===== src/rtl/isa_pkg.sv =====
// Shared 9-bit instruction format: mnemonic encodings and field widths used by
// both the loader (encoder side) and the CTRL decoder.
package isa_pkg;

  localparam int OPC_W   = 3;
  localparam int OPND_W  = 6;
  localparam int INSTR_W = OPC_W + OPND_W;

  typedef enum logic [OPC_W-1:0] {
    MN_ADD = 3'b000,
    MN_SUB = 3'b001,
    MN_LDR = 3'b100,
    MN_STR = 3'b101,
    MN_BRZ = 3'b111
  } mnemonic_t;

  typedef enum logic [1:0] {
    ST_IDLE,
    ST_LOAD,
    ST_DRAIN,
    ST_DONE
  } load_state_t;

  // 010, 011 and 110 are unassigned opcodes.
  function automatic logic is_legal(input logic [OPC_W-1:0] mnem);
    case (mnem)
      MN_ADD, MN_SUB, MN_LDR, MN_STR, MN_BRZ: is_legal = 1'b1;
      default:                                is_legal = 1'b0;
    endcase
  endfunction

endpackage


===== src/rtl/sync_fifo.sv =====
// Small registered FIFO with a synchronous flush; no read-before-write bypass,
// so a pushed entry becomes visible at the head one cycle later.
module sync_fifo #(
  parameter int WIDTH = 11,
  parameter int DEPTH = 4
) (
  input  logic             clk,
  input  logic             rst_n,
  input  logic             flush,
  input  logic             push,
  input  logic             pop,
  input  logic [WIDTH-1:0] wdata,
  output logic [WIDTH-1:0] rdata,
  output logic             full,
  output logic             empty
);

  localparam int PTR_W = $clog2(DEPTH);

  logic [WIDTH-1:0] mem [DEPTH];
  logic [PTR_W-1:0] wr_ptr, rd_ptr;
  logic [PTR_W:0]   count;
  logic             do_push, do_pop;

  always_comb begin
    full    = (count == (PTR_W+1)'(DEPTH));
    empty   = (count == '0);
    do_push = push && !full;
    do_pop  = pop && !empty;
    rdata   = mem[rd_ptr];
  end

  always_ff @(posedge clk) begin
    if (do_push) mem[wr_ptr] <= wdata;
  end

  // Pointers wrap naturally because DEPTH is a power of two.
  always_ff @(posedge clk or negedge rst_n) begin
    if (!rst_n) begin
      wr_ptr <= '0;
      rd_ptr <= '0;
      count  <= '0;
    end else if (flush) begin
      wr_ptr <= '0;
      rd_ptr <= '0;
      count  <= '0;
    end else begin
      if (do_push) wr_ptr <= wr_ptr + PTR_W'(1);
      if (do_pop)  rd_ptr <= rd_ptr + PTR_W'(1);
      case ({do_push, do_pop})
        2'b10:   count <= count + (PTR_W+1)'(1);
        2'b01:   count <= count - (PTR_W+1)'(1);
        default: count <= count;
      endcase
    end
  end

endmodule


===== src/rtl/instr_encoder_loader.sv =====
// Packs {mnemonic, operand} into 9-bit words and streams them through a small
// FIFO into instruction memory at consecutive addresses starting at base_addr.
module instr_encoder_loader
  import isa_pkg::*;
#(
  parameter int ADDR_W = 8,
  parameter int DEPTH  = 4
) (
  input  logic               clk,
  input  logic               rst_n,
  input  logic               start,
  input  logic [ADDR_W-1:0]  base_addr,
  input  logic               in_valid,
  output logic               in_ready,
  input  logic [OPC_W-1:0]   in_mnem,
  input  logic [OPND_W-1:0]  in_operand,
  input  logic               in_last,
  output logic               imem_we,
  input  logic               imem_ready,
  output logic [ADDR_W-1:0]  imem_addr,
  output logic [INSTR_W-1:0] imem_wdata,
  output logic               busy,
  output logic               done,
  output logic               err_illegal,
  output logic               err_ovf,
  output logic [ADDR_W:0]    word_count
);

  localparam int FW = INSTR_W + 2;
  localparam logic [ADDR_W-1:0] ADDR_MAX = '1;

  load_state_t        state;
  logic [ADDR_W-1:0]  addr;
  logic [ADDR_W:0]    count;
  logic               ill_q, ovf_q;

  logic               fifo_full, fifo_empty;
  logic [FW-1:0]      head, entry;
  logic               active, legal, accept, push, pop, write_ok, overflow;

  // Entry layout {wdata, last, nowrite}; a nowrite entry only carries the last flag.
  always_comb begin
    active     = (state == ST_LOAD) || (state == ST_DRAIN);
    legal      = is_legal(in_mnem);
    in_ready   = !fifo_full && (state == ST_LOAD) && !ovf_q;
    accept     = in_valid && in_ready;
    push       = accept && (legal || in_last);
    entry      = {in_mnem, in_operand, in_last, !legal};
    imem_we    = active && !fifo_empty && !head[0];
    write_ok   = imem_we && imem_ready;
    pop        = active && !fifo_empty && (head[0] || imem_ready);
    overflow   = write_ok && (addr == ADDR_MAX) && !head[1];
    imem_wdata = imem_we ? head[FW-1:2] : '0;
    imem_addr  = addr;
    busy       = active;
    done       = (state == ST_DONE);
    err_illegal = ill_q;
    err_ovf    = ovf_q;
    word_count = count;
  end

  sync_fifo #(.WIDTH(FW), .DEPTH(DEPTH)) u_fifo (
    .clk   (clk),
    .rst_n (rst_n),
    .flush (overflow),
    .push  (push),
    .pop   (pop),
    .wdata (entry),
    .rdata (head),
    .full  (fifo_full),
    .empty (fifo_empty)
  );

  // Address saturates at the top of imem; an overflowing write ends the load.
  always_ff @(posedge clk or negedge rst_n) begin
    if (!rst_n) begin
      state <= ST_IDLE;
      addr  <= '0;
      count <= '0;
      ill_q <= 1'b0;
      ovf_q <= 1'b0;
    end else begin
      if (accept && !legal) ill_q <= 1'b1;
      if (write_ok) begin
        count <= count + (ADDR_W+1)'(1);
        if (addr != ADDR_MAX) addr <= addr + ADDR_W'(1);
      end
      case (state)
        ST_IDLE, ST_DONE: begin
          if (start) begin
            state <= ST_LOAD;
            addr  <= base_addr;
            count <= '0;
            ill_q <= 1'b0;
            ovf_q <= 1'b0;
          end
        end
        ST_LOAD: begin
          if (overflow) begin
            ovf_q <= 1'b1;
            state <= ST_DONE;
          end else if (accept && in_last) begin
            state <= ST_DRAIN;
          end
        end
        ST_DRAIN: begin
          if (overflow) begin
            ovf_q <= 1'b1;
            state <= ST_DONE;
          end else if (fifo_empty) begin
            state <= ST_DONE;
          end
        end
        default: state <= ST_IDLE;
      endcase
    end
  end

endmodule


===== config.mk =====
export PLATFORM = asap7
export DESIGN_NAME = instr_encoder_loader
export DESIGN_NICKNAME = d
export VERILOG_FILES = /design/src/rtl/isa_pkg.sv /design/src/rtl/sync_fifo.sv /design/src/rtl/instr_encoder_loader.sv
export SDC_FILE = /design/constraint.sdc
export NUM_CORES = 1
export LEC_CHECK = 0
export ABC_AREA = 1
export BUFFER_PORTS_ARGS = -buffer_cell BUFx3_ASAP7_75t_R
export CAP_MARGIN = 20
export CORE_ASPECT_RATIO = 1.75
export CORE_MARGIN = 0.75
export CORE_UTILIZATION = 45
export CORNER = TC
export DETAILED_ROUTE_END_ITERATION = 10
export PLACE_DENSITY = 0.72
export SYNTH_ARGS = -nofsm -noshare
export SYNTH_HDL_FRONTEND = slang
export SYNTH_SLANG_ARGS = --single-unit

===== constraint.sdc =====
# times in ps, capacitances in fF
create_clock -name clk -period 705 [get_ports clk]
set_input_delay 105.75 -clock clk [delete_from_list [all_inputs] [get_ports clk]]
set_output_delay 105.75 -clock clk [all_outputs]
set_load 1 [all_outputs]

* Yosys cells after proc, flatten, opt, wreduce, memory -nomap -nowiden
Memories as Yosys holds them, arrays and structs flattened.
Index checks and enable logic that the tools add are counted.
** Word-level totals
- Input bits :: 23
- Bits in writable memories :: 44
- Register bits after elaboration :: 28
- Memories :: 1
- Word-level logic and storage cells :: 94
- Output and inout bits :: 32
** Cells by class
- Add/sub/neg operators :: 6
- Eq/ne operators :: 16
- Multiplexer cells :: 29
- Reductions and logical operators :: 34
** Memories
- u_fifo.mem :: depth 4, bits a word 11, read ports 1, clocked after memory_dff 0, write ports 1, line sync_fifo.sv:20 : logic [WIDTH-1:0] mem [DEPTH];
** Operator list (count)
- 9-bit two-way mux :: 4
- 8-bit two-way mux :: 4
- 2-bit two-way mux :: 9
- 1-bit logical AND :: 14
- 3-bit equality test, second input constant :: 4
- 9-bit by 1-bit adder with 9-bit output, second input constant :: 1
- 8-bit by 1-bit adder with 8-bit output, second input constant :: 1
- 8-bit equality test, second input constant :: 1
- 1-bit two-way mux :: 8
- 8-bit inequality test, second input constant :: 1
- 2-bit equality test, second input constant :: 3
- 1-bit zero test :: 6
- 3-bit zero test :: 2
- 2-bit one-hot mux with 3 select lines :: 1
- 3-bit one-hot mux with 2 select lines :: 1
- 5-bit OR reduction :: 1
- 2-bit by 1-bit adder with 2-bit output, second input constant :: 2
- 2-bit by 1-bit equality test with 1-bit output, second input constant :: 2
- 2-bit nonzero test :: 2
- 2-bit OR reduction :: 2
- 3-bit by 1-bit adder with 3-bit output, second input constant :: 1
- 3-bit by 1-bit equality test with 1-bit output, second input constant :: 1
- 1-bit logical OR :: 3
- 3-bit two-way mux :: 1
- other kinds (10) :: 10

* Longest topological paths before layout
Gate-level depths: netlist of the first run.
- Depth in word-level cells :: 10
- Depth in mapped cells :: 11
- Depth with buffers taken out :: 10

* Hierarchy
Synthesis of the first run repeated with hierarchy kept, for this count alone.
** Unflattened totals
- Cell total of the unflattened synthesis :: 442
- Area total of the unflattened synthesis :: 57.241 um^2
** By module, submodules not included
- sync_fifo :: area an instance 34.555 um^2, times used 1, cells each 258, sequential area each 15.484 um^2
- instr_encoder_loader :: area an instance 22.686 um^2, times used 1, cells each 184, sequential area each 7.961 um^2

* Worst setup path after synthesis of the first run
OpenSTA, ideal clock, no wires.
- Path type :: input -> register
- Start :: input in_mnem[2]
- End :: register u_fifo.wr_ptr[1]
- Path buffers :: 2
- Library setup time :: 20.4 ps
- Slack :: 358.3 ps
- Arrival :: 326.4 ps
- Stages :: 9
- Data required time :: 684.6 ps
- Cell sequence :: INVx1 > OA21x2 > NAND2x1 > NAND2x2 > NOR2x2 > NAND2x1 > BUFx6f > BUFx6f > AND3x2
** Between the ends
- Word-level cells in the longest chain between the ends :: 7
- Elaborated cells between the ends (all ways) :: 11
- Classes of those cells :: 4 x eq/ne; 1 x mux; 6 x reduce/logical
** Ends and longest elaborated chain
- from (decl) :: line instr_encoder_loader.sv:15 : input logic [OPC_W-1:0] in_mnem,
- 3-bit by 1-bit equality test with 1-bit output (tied with other cells) :: line isa_pkg.sv:26 : case (mnem)
- 5-bit OR reduction * :: line isa_pkg.sv:26
- 1-bit two-way mux * :: line isa_pkg.sv:26
- 1-bit logical OR * :: line instr_encoder_loader.sv:47 : push = accept && (legal || in_last);
- 1-bit logical AND * :: line instr_encoder_loader.sv:47
- 1-bit logical AND * :: line sync_fifo.sv:28 : do_push = push && !full;
- 2-bit nonzero test (no line) *
- to (signal assigned) :: line sync_fifo.sv:48 : if (do_push) wr_ptr <= wr_ptr + PTR_W'(1);
- to (decl) :: line sync_fifo.sv:21 : logic [PTR_W-1:0] wr_ptr, rd_ptr;
Mark *: on every way between the ends. The rest lies on a longest branch, timed or not.
A chain may end at the register's enable or synchronous reset.

* Final worst setup path of the first run
- Start :: register u_fifo.rd_ptr[1]
- End :: output imem_wdata[8]
** Between the ends
- Word-level cells in the longest chain between the ends :: 4
** Ends and longest elaborated chain
- from (decl) :: line sync_fifo.sv:21
- from (signal assigned) :: line sync_fifo.sv:49 : if (do_pop) rd_ptr <= rd_ptr + PTR_W'(1);
- memory 4 x 11 bit *
- 1-bit zero test :: line instr_encoder_loader.sv:49 : imem_we = active && !fifo_empty && !head[0];
- 1-bit logical AND :: line instr_encoder_loader.sv:49
- 9-bit two-way mux * :: line instr_encoder_loader.sv:53 : imem_wdata = imem_we ? head[FW-1:2] : '0;
- to (decl) :: line instr_encoder_loader.sv:21 : output logic [INSTR_W-1:0] imem_wdata,
Marks and branches as above.

==> metrics.md, run 1 <==
| Metric | Value |
|---|---|
| Status | finished, final reports clean |
| CTS tree | built |
| Register-to-Register Setup Slack | 244 ps |
| Worst setup path startpoint | u_fifo.rd_ptr[1] |
| GRT Util Overall | 0.0823 |
| Arr. time, crit path | 426 ps |
| F_max | 1.88 GHz |
| Cts repair resizes | 0 |
| Hold Vio Cnt, Final | 0 |
| Worst setup endpoint | imem_wdata[8] |
| HPWL after detailed placement | 788 um |
| Vias in the first global route | 3838 |
| Bufs on Longest Clock Path | 2 |
| Synth cell types | 33 |
| Chip height | 16.4 um |
| Non-filler cells, final | 659 |
| DR vias | 3923 |
| Flops & latches, synth | 72 |
| Post-route setup TNS | 0 ps |
| P_leak | 51.9 nW |
| Worst skew pair latency | 63 ps |
| Flop pwr share | 0.349 |
| Net Sw Power | 269 uW |
| Cell Area, Synth | 57.3 um^2 |
| 1st-pass router iterations | 2 |
| M4 Wirelength | 80 um |
| Share of post-route cells with drive strength above 1 | 0.286 |
| Total CTS buffers | 9 |
| Final slew viol count | 0 |
| Cell Rows | 55 |
| Clock share of power | 0.123 |
| Global route overflow | 0 |
| Switching Fraction | 0.392 |
| Total setup buffers inserted after CTS | 0 |
| Final Setup Violations | 0 |
| CP Capture Type | primary output |
| Register area share after synthesis | 0.409 |
| Area growth, synth to finish | 16.3% |
| Measured slew at the worst slew-check pin | 216 ps |
| HP Class | input pin to async pin |
| Final Skew | 4.51 ps |
| WS Path Type | flop to primary output |
| Drt first-iter violations | 44 |
| Final core utilization | 0.530 |
| Core Region | 126 um^2 |
| Die W | 10.0 um |
| Mean post-synth cell area | 0.123 um^2 |
| Worst setup SP type | flop |
| WL/cell | 1.60 um |
| Via density | 5.95 |
| CP required | 599 ps |
| Clock transition at path regs | 24 ps |
| R2r endpoint | err_ovf |
| Hold_buf cts | 0 |
| Synth warnings | 1 |
| Worst-path fanout max | 14 |
| Largest net degree at the start of global routing | 29 |
| Placer Congestion | 0.564 |
| CTS Sinks | 72 |
| Total Power | 686 uW |
| Clk root buf | BUFx4 |
| Comb pwr share | 0.528 |
| IO Port Bufs | 54 |
| Crit path time final | 532 ps |
| Placed insts | 643 |
| I/O pins | 55 |
| Pint | 417 uW |
| Fill cells | 707 |
| H-tree levels | 3 |
| DRT M2 WL | 377 um |
| MaxCap Viol Count | 0 |
| Cell count after synthesis | 468 |
| Nets | 567 |
| RSZ-0062 raised after global routing | false |
| Routed WL | 1.06 mm |
| Remaining DRCs | 0 |
| First-pass GRT wire length | 1.72 mm |
| Starting Density | 0.455 |
| Area of the multi-input gates | 28.1 um^2 |
| PwrDens | 10300 nW/um^2 |
| Worst slew margin | 0.325 |
| M3 wire length | 570 um |
| Post-route ant nets | 0 |
| ANT cells | 0 |
| Register area | 23.4 um^2 |
| Reg-to-Reg Start | u_fifo.rd_ptr[1] |
| Fin crit share | 0.754 |
| Die area | 165 um^2 |
| Peak supply drop | 0.00206 V |
| Reg2Reg Depth | 9 |
placed cells by master, fill, tap and decap left out, drive strengths merged:
cell type and instances:
AOI21 9, INV 96, AND3 9, OAI22 3
AND2 12, NAND2 41, DFFHQN 44, TIEHI 28
OAI21 11, AO21 56, DFFASRHQN 28, AO22 1
XNOR2 1, NAND3 7, AOI221 1, NOR3 1
OA22 1, XOR2 1, BUF 68, NOR2 69
OR3 2, OA21 58, AOI22 1, OR2 1
metrics by stage:
step	worst slack [ps]	hold slack (ps)	instance area [um^2]
final	173	46.5	66.7
after global routing	150	45.1	66.7
after CTS	174	47.0	66.7
after detailed placement	248	63.9	64.9
after global placement	250	63.6	64.9
after floorplan	358	61.1	58.5
registers in the layout, summed over array words and instances, names as in the netlist:
register	flops
u_fifo.count	3
err_ovf	1
u_fifo.rd_ptr	2
state	2
u_fifo.wr_ptr	2
u_fifo.mem	44
word_count	9
err_illegal	1
imem_addr	8
Yosys cell counts:
cell type / n / area (um^2)
AND2x2: 11 / 0.962
AND2x4: 1 / 0.146
AND3x1: 8 / 0.700
AND3x2: 1 / 0.102
AO21x1: 55 / 4.81
AO21x2: 1 / 0.102
AO22x1: 1 / 0.131
AOI21x1: 9 / 1.05
AOI221x1: 1 / 0.204
AOI22x1: 1 / 0.146
BUFx2: 10 / 0.729
BUFx3: 2 / 0.175
BUFx6f: 5 / 0.729
DFFASRHQNx1: 28 / 10.6
DFFHQNx1: 44 / 12.8
INVx1: 90 / 3.94
INVx2: 3 / 0.175
NAND2x1: 37 / 3.24
NAND2x2: 4 / 0.583
NAND3x1: 6 / 0.962
NAND3x2: 1 / 0.292
NOR2x1: 67 / 5.86
NOR2x2: 2 / 0.292
NOR3x1: 1 / 0.160
OA21x2: 58 / 5.92
OA22x2: 1 / 0.146
OAI21x1: 11 / 1.28
OAI22x1: 3 / 0.437
OR2x2: 1 / 0.0875
OR3x1: 2 / 0.175
TIEHIx1: 1 / 0.0437
XNOR2x2: 1 / 0.160
XOR2x2: 1 / 0.160
kinds of logic after synthesis:
kind of cell / count (synthesis) / synth area share
XOR/XNOR: 2 / 0.00559
AND/OR/NAND/NOR: 142 / 0.236
other: 1 / 0.000763
buffers and inverters: 110 / 0.100
AO/OA/AOI/OAI: 141 / 0.248
flip-flops: 72 / 0.409
worst min path at each step:
stage / start / to / cells after the start
final: rst_n / word_count[6] / 1
after detailed placement: word_count[3] / word_count[3] / 1
after global routing: rst_n / word_count[6] / 1
after global placement: word_count[3] / word_count[3] / 1
after floorplan: word_count[3] / word_count[3] / 1
after CTS: rst_n / word_count[7] / 1
worst max-delay path, stage by stage, from the launching register on:
cell and delay [ps]:
DFFASRHQNx1 109, INVx1 80, OAI21x1 33, NOR2x1 17
OAI21x1 19, INVx1 46, OA21x2 35, BUFx3 17
area by class of cell:
| cell class | instances | area share |
|---|---|---|
| repair buffers | 55 | 0.0721 |
| well taps | 110 | 0.0481 |
| flip-flops and latches | 72 | 0.352 |
| clock buffers | 13 | 0.0227 |
| multi-input cells | 285 | 0.422 |
| clock inverters | 3 | 0.00394 |
| inverters | 93 | 0.0617 |
| tie cells | 28 | 0.0184 |
power groups by stage:
stage / logic [mW] / clock network (mW) / registers (mW)
6_report: 0.362 / 0.0841 / 0.240
5_1_grt: 0.381 / 0.0892 / 0.243
4_1_cts: 0.364 / 0.0854 / 0.240
3_5_place_dp: 0.361 / 0 / 0.245
3_3_place_gp: 0.360 / 0 / 0.244
2_1_floorplan: 0.309 / 0 / 0.239
metal layers:
layer,vias up,share of wire,track usage
M1,1587,-,-
M6,0,0,0
M7,-,0,0
M5,0,0.027,0.0286
M4,29,0.076,0.0243
M3,164,0.54,0.185
M2,2143,0.36,0.161
(Power assumes the default switching activity.)
==> run 2: changes to the inputs <==
--- a/config.mk
+++ b/config.mk
@@ -13,7 +13,7 @@
 export CORE_UTILIZATION = 45
 export CORNER = TC
 export DETAILED_ROUTE_END_ITERATION = 10
-export PLACE_DENSITY = 0.72
+export PLACE_DENSITY = 0.75
 export SYNTH_ARGS = -nofsm -noshare
 export SYNTH_HDL_FRONTEND = slang
 export SYNTH_SLANG_ARGS = --single-unit
==> constraint.sdc (replaced) <==
# times in ps, capacitances in fF
create_clock -name clk -period 485 [get_ports clk]
set_input_delay 72.75 -clock clk [delete_from_list [all_inputs] [get_ports clk]]
set_output_delay 72.75 -clock clk [all_outputs]
set_load 1 [all_outputs]
==> metrics.md, run 2 (same netlist as run 1, synthesis figures left out) <==
| Metric | Value |
|---|---|
| ANT cells | 0 (unchanged) |
| Measured slew at the worst slew-check pin | 142 ps (was 216 ps) |
| GRT Util Overall | 0.0824 (was 0.0823) |
| Share of post-route cells with drive strength above 1 | 0.292 (was 0.286) |
| Cts repair resizes | 0 (unchanged) |
| Hold_buf cts | 0 (unchanged) |
| PwrDens | 14900 nW/um^2 (was 10300 nW/um^2) |
| Hold Vio Cnt, Final | 0 (unchanged) |
| Peak supply drop | 0.00308 V (was 0.00206 V) |
| Reg-to-Reg Start | u_fifo.rd_ptr[0] (was u_fifo.rd_ptr[1]) |
| Post-route ant nets | 0 (unchanged) |
| Via density | 5.99 (was 5.95) |
| Largest net degree at the start of global routing | 29 (unchanged) |
| Most frequent cells in the layout | INVx1 (90), NOR2x1 (67), BUFx3 (60), OA21x2 (58), AO21x1 (55) (was INVx1 (90), NOR2x1 (67), OA21x2 (58), AO21x1 (55), BUFx3 (55)) |
| Reg2Reg Depth | 9 (unchanged) |
| M4 Wirelength | 91 um (was 80 um) |
| Worst-path fanout max | 13 (was 14) |
| Area growth, synth to finish | 17.3% (was 16.3%) |
| Final Skew | 4.08 ps (was 4.51 ps) |
| First-pass GRT wire length | 1.74 mm (was 1.72 mm) |
| Final WS setup | 49.0 ps (was 173 ps) |
| IO Port Bufs | 54 (unchanged) |
| Most common cell after layout, fill and taps aside | INVx1 (unchanged) |
| CTS tree | built (unchanged) |
| Total setup buffers inserted after CTS | 0 (unchanged) |
| Worst skew pair latency | 63 ps (about the same) |
| Chip height | 16.4 um (unchanged) |
| DRT M2 WL | 358 um (was 377 um) |
| Crit path time final | 436 ps |
| Worst slew margin | 0.556 (was 0.325) |
| I/O pins | 55 (unchanged) |
| Vias in the first global route | 3885 (was 3838) |
| 1st-pass router iterations | 3 (was 2) |
| Clk root buf | BUFx4 (unchanged) |
| CP Capture Type | primary output (unchanged) |
| DR vias | 3978 (was 3923) |
| Clock transition at path regs | 26 ps (was 24 ps) |
| Status | finished, final reports clean (unchanged) |
| Nets | 572 (was 567) |
| HP Class | input pin to async pin (unchanged) |
| Post-route setup TNS | 0 ps (unchanged) |
| Max FFs per register | 44 (unchanged) |
| Final Setup Violations | 0 (unchanged) |
| F_max | 2.29 GHz |
| WS Path Type | flop to primary output (unchanged) |
| Die area | 165 um^2 (unchanged) |
| Placer Congestion | 0.566 (was 0.564) |
| WL/cell | 1.58 um (was 1.60 um) |
| Drt first-iter violations | 61 (was 44) |
| H-tree levels | 3 (unchanged) |
| CP required | 412 ps (was 599 ps) |
| Cell Rows | 55 (unchanged) |
| Worst setup SP type | flop (unchanged) |
| Worst setup path startpoint | u_fifo.rd_ptr[0] (was u_fifo.rd_ptr[1]) |
| Die W | 10.0 um (unchanged) |
| Pre-CTS WS | 92.0 ps (was 248 ps) |
| Routed WL | 1.05 mm (was 1.06 mm) |
| HPWL after detailed placement | 792 um (was 788 um) |
| M3 wire length | 577 um (was 570 um) |
| Starting Density | 0.455 (unchanged) |
| CTS Sinks | 72 (unchanged) |
| Arr. time, crit path | 363 ps (was 426 ps) |
| MaxCap Viol Count | 0 (unchanged) |
| Global route overflow | 0 (unchanged) |
| Core Region | 126 um^2 (unchanged) |
| Final slew viol count | 0 (unchanged) |
| P_leak | 52.4 nW (was 51.9 nW) |
| RSZ-0062 raised after global routing | false (unchanged) |
| Top reg by flops | u_fifo.mem (unchanged) |
| Total CTS buffers | 9 (unchanged) |
| Fin crit share | 0.899 |
| Uppermost layer routed | M5 (unchanged) |
| Bufs on Longest Clock Path | 2 (unchanged) |
| Remaining DRCs | 0 (unchanged) |
[run 2: cell types whose count changed in the layout (fill, tap and decap cells not counted)]
cell,delta
CKINVDCx5p33,+1
INVx5,+2
BUFx2,-1
INVx6,-1
BUFx10,-1
BUFx3,+5
[run 2: cell type report]
| type | count | area (um^2) |
|---|---|---|
| clock buffers | 11 | 1.24 |
| fillers | 690 | 58.6 |
| flip-flops and latches | 72 | 23.4 |
| repair buffers | 60 | 5.25 |
| well taps | 110 | 3.21 |
| multi-input cells | 285 | 28.1 |
| clock inverters | 5 | 0.671 |
| tie cells | 28 | 1.22 |
| inverters | 93 | 4.11 |
[run 2: critical path, cell delays in order, from the launching register on]
cell and delay, ps:
DFFASRHQNx1 108, INVx2 30, NOR2x1 23, NOR2x1 16, OAI21x1 18, INVx1 47, OA21x2 35, BUFx3 17
[run 2: stage by stage]
stage | util | cells | hold WS (ps) | area, um^2 | total power, mW
5_1_grt | 0.534 | 664 | 11.2 | 67.3 | 1.04
2_1_floorplan | - | 495 | 51.6 | 58.5 | 0.797
6_report | 0.534 | 664 | 13.7 | 67.3 | 1.00
3_5_place_dp | 0.519 | 648 | 64.8 | 65.3 | 0.889
3_3_place_gp | 0.519 | 648 | 64.7 | 65.3 | 0.881
4_1_cts | 0.534 | 664 | 13.2 | 67.3 | 1.01
[run 2: report_power, final]
group	internal, mW	switching (mW)	total, mW	leakage, nW
logic	0.254	0.278	0.532	35.6
clock network	0.0515	0.0683	0.120	2.07
registers	0.297	0.0506	0.348	14.7
[run 2: metal layers]
layer  global-route usage  vias to the layer above
M7                      0                        -
M6                      0                        0
M5                 0.0210                        0
M4                 0.0248                       30
M3                  0.190                      186
M2                  0.161                     2165
M1                      -                     1597
[run 2: worst paths after layout]
path	end	slack, ps
max	imem_wdata[6]	49
min	word_count[6]	14
max reg2reg	err_ovf	89
min reg2reg	imem_addr[3]	65
max in group asynchronous	u_fifo.count[1]	444
min in group clk	imem_addr[5]	25
==> run 3: changes to the inputs <==
--- a/config.mk
+++ b/config.mk
@@ -6,14 +6,13 @@
 export NUM_CORES = 1
 export LEC_CHECK = 0
 export ABC_AREA = 1
-export BUFFER_PORTS_ARGS = -buffer_cell BUFx3_ASAP7_75t_R
+export BUFFER_PORTS_ARGS = -buffer_cell BUFx2_ASAP7_75t_R
 export CAP_MARGIN = 20
 export CORE_ASPECT_RATIO = 1.75
-export CORE_MARGIN = 0.75
 export CORE_UTILIZATION = 45
 export CORNER = TC
 export DETAILED_ROUTE_END_ITERATION = 10
-export PLACE_DENSITY = 0.75
+export PLACE_DENSITY = 0.72
 export SYNTH_ARGS = -nofsm -noshare
 export SYNTH_HDL_FRONTEND = slang
 export SYNTH_SLANG_ARGS = --single-unit
==> constraint.sdc (replaced) <==
# times in ps, capacitances in fF
create_clock -name clk -period 570 [get_ports clk]
set_input_delay 85.5 -clock clk [delete_from_list [all_inputs] [get_ports clk]]
set_output_delay 85.5 -clock clk [all_outputs]
set_load 1 [all_outputs]
==> metrics.md, run 3 (same netlist as run 1, synthesis figures left out) <==
| Metric | Value |
|---|---|
| Status | finished, final reports clean (unchanged) |
| Total setup buffers inserted after CTS | 0 (unchanged) |
| IO Port Bufs | 54 (unchanged) |
| I/O pins | 55 (unchanged) |
| Total CTS buffers | 9 (unchanged) |
| Register-to-Register Setup Slack | 143 ps (was 89 ps) |
| P_leak | 50.3 nW (was 52.4 nW) |
| Post-route ant nets | 0 (unchanged) |
| 1st-pass router iterations | 3 (unchanged) |
| Core Region | 126 um^2 (unchanged) |
| DRT M2 WL | 383 um (was 358 um) |
| Peak supply drop | 0.00317 V (was 0.00308 V) |
| CTS tree | built (unchanged) |
| Arr. time, crit path | 391 ps (was 363 ps) |
| Max FFs per register | 44 (unchanged) |
| Worst slew margin | 0.336 (was 0.556) |
| CP Capture Type | primary output (unchanged) |
| M4 Wirelength | 79 um (was 91 um) |
| Global route overflow | 0 (unchanged) |
| HP Class | input pin to async pin (unchanged) |
| Remaining DRCs | 0 (unchanged) |
| Final Skew | 4.26 ps (was 4.08 ps) |
| Chip height | 16.9 um (was 16.4 um) |
| Post-route setup TNS | 0 ps (unchanged) |
| Reg2Reg Depth | 10 (was 9) |
| Clock transition at path regs | 24 ps (was 26 ps) |
| MaxCap Viol Count | 0 (unchanged) |
| CP max stage delay | 59 ps (was 108 ps) |
| Largest delay share family, worst path | buffers and inverters (was flip-flops) |
| Nets | 570 (was 572) |
| Vias in the first global route | 3915 (was 3885) |
| Starting Density | 0.455 (unchanged) |
| First-pass GRT wire length | 1.78 mm (was 1.74 mm) |
| Final WS setup | 93.4 ps (was 49.0 ps) |
| Worst setup SP type | flop (unchanged) |
| WP buf/inv | 4 (was 3) |
| CTS Sinks | 72 (unchanged) |
| Final slew viol count | 0 (unchanged) |
| F_max | 2.10 GHz |
| GRT Util Overall | 0.0776 (was 0.0824) |
| Bufs on Longest Clock Path | 2 (unchanged) |
| CP required | 485 ps (was 412 ps) |
| Routed WL | 1.09 mm (was 1.05 mm) |
| M3 wire length | 596 um (was 577 um) |
| Die W | 10.5 um (was 10.0 um) |
| Crit path time final | 477 ps |
| HPWL after detailed placement | 820 um (was 792 um) |
| H-tree levels | 3 (unchanged) |
| Cts repair resizes | 0 (unchanged) |
| WL/cell | 1.64 um (was 1.58 um) |
| Drt first-iter violations | 67 (was 61) |
| Critical-path cell list | BUFx3, INVx2, NOR2x1, NOR2x1, OAI21x1, INVx1, OA21x2, BUFx2 (was INVx2, NOR2x1, NOR2x1, OAI21x1, INVx1, OA21x2, BUFx3) |
| Fin crit share | 0.836 |
| Placer Congestion | 0.562 (was 0.566) |
| PwrDens | 12800 nW/um^2 (was 14900 nW/um^2) |
| Largest net degree at the start of global routing | 29 (unchanged) |
| Hold Vio Cnt, Final | 0 (unchanged) |
| Pre-CTS WS | 146 ps (was 92.0 ps) |
| Slowest cell on crit path | DFFASRHQNx1 (unchanged) |
| Measured slew at the worst slew-check pin | 212 ps (was 142 ps) |
| Clk root buf | BUFx4 (unchanged) |
| Via density | 5.91 (was 5.99) |
| WS Path Type | flop to primary output (unchanged) |
| Area growth, synth to finish | 15.8% (was 17.3%) |
| Worst-path fanout max | 23 (was 13) |
| Die area | 178 um^2 (was 165 um^2) |
| ANT cells | 0 (unchanged) |
| Final Setup Violations | 0 (unchanged) |
| Cell Rows | 55 (unchanged) |
| Top reg by flops | u_fifo.mem (unchanged) |
| CP most frequent cell | NOR2x1 (unchanged) |
| Worst skew pair latency | 63 ps (about the same) |
| Most frequent cells in the layout | INVx1 (90), NOR2x1 (67), OA21x2 (58), AO21x1 (55), BUFx2 (55) (was INVx1 (90), NOR2x1 (67), BUFx3 (60), OA21x2 (58), AO21x1 (55)) |
| Reg-to-Reg Start | u_fifo.rd_ptr[0] (unchanged) |
| Share of post-route cells with drive strength above 1 | 0.290 (was 0.292) |
| Hold_buf cts | 0 (unchanged) |
| Most common cell after layout, fill and taps aside | INVx1 (unchanged) |
| DR vias | 3915 (was 3978) |
| RSZ-0062 raised after global routing | false (unchanged) |
| R2r endpoint | word_count[8] (was err_ovf) |
==> run 3: cell types whose count changed in the layout (fill, tap and decap cells not counted), sizes merged <==
| cell | change |
|---|---|
| INV | -3 |
| BUF | +2 |
| CKINVDC | -1 |
==> run 3: worst max path at each step <==
stage / start / endpoint / slack [ps] / cells past startpoint
global placement: u_fifo.rd_ptr[0] / word_count[7] / 158 / 10
CTS: u_fifo.rd_ptr[0] / imem_wdata[8] / 90 / 8
floorplan: in_mnem[2] / u_fifo.wr_ptr[1] / 244 / 9
detailed placement: u_fifo.rd_ptr[0] / u_fifo.count[0] / 146 / 10
global route: u_fifo.rd_ptr[0] / imem_wdata[8] / 72 / 8
finish: u_fifo.rd_ptr[0] / imem_wdata[8] / 93 / 8
==> run 3: layout make-up <==
cell class              count  area (um^2)
fillers                   681         59.5
multi-input cells         285         28.1
flip-flops and latches     72         23.4
repair buffers             58         4.29
inverters                  93         4.11
well taps                 110         3.21
clock buffers              15         1.97
tie cells                  28         1.22
clock inverters             1       0.0729
==> run 3: metrics by stage <==
stage | instance area [um^2] | hold WS (ps) | cells | util | power (mW)
6_report | 66.4 | 39.4 | 662 | 0.528 | 0.853
5_1_grt | 66.4 | 38.2 | 662 | 0.528 | 0.886
4_1_cts | 66.4 | 39.9 | 662 | 0.528 | 0.856
3_5_place_dp | 64.4 | 64.7 | 646 | 0.511 | 0.743
3_3_place_gp | 64.4 | 63.8 | 646 | 0.511 | 0.736
2_1_floorplan | 58.5 | 61.1 | 495 | - | 0.678
==> run 3: routing by layer <==
metal  vias up  share of wire  global-route usage
M1        1593              -                   -
M2        2124           0.35               0.147
M3         170           0.55               0.180
M4          28          0.073              0.0214
M5           0          0.026              0.0254
M6           0              0                   0
M7           -              0                   0
==> run 3: power by group <==
part	internal, mW	switching [mW]
Clock	0.0649	0.0517
Combinational	0.204	0.241
Sequential	0.253	0.0381
Total	0.522	0.331
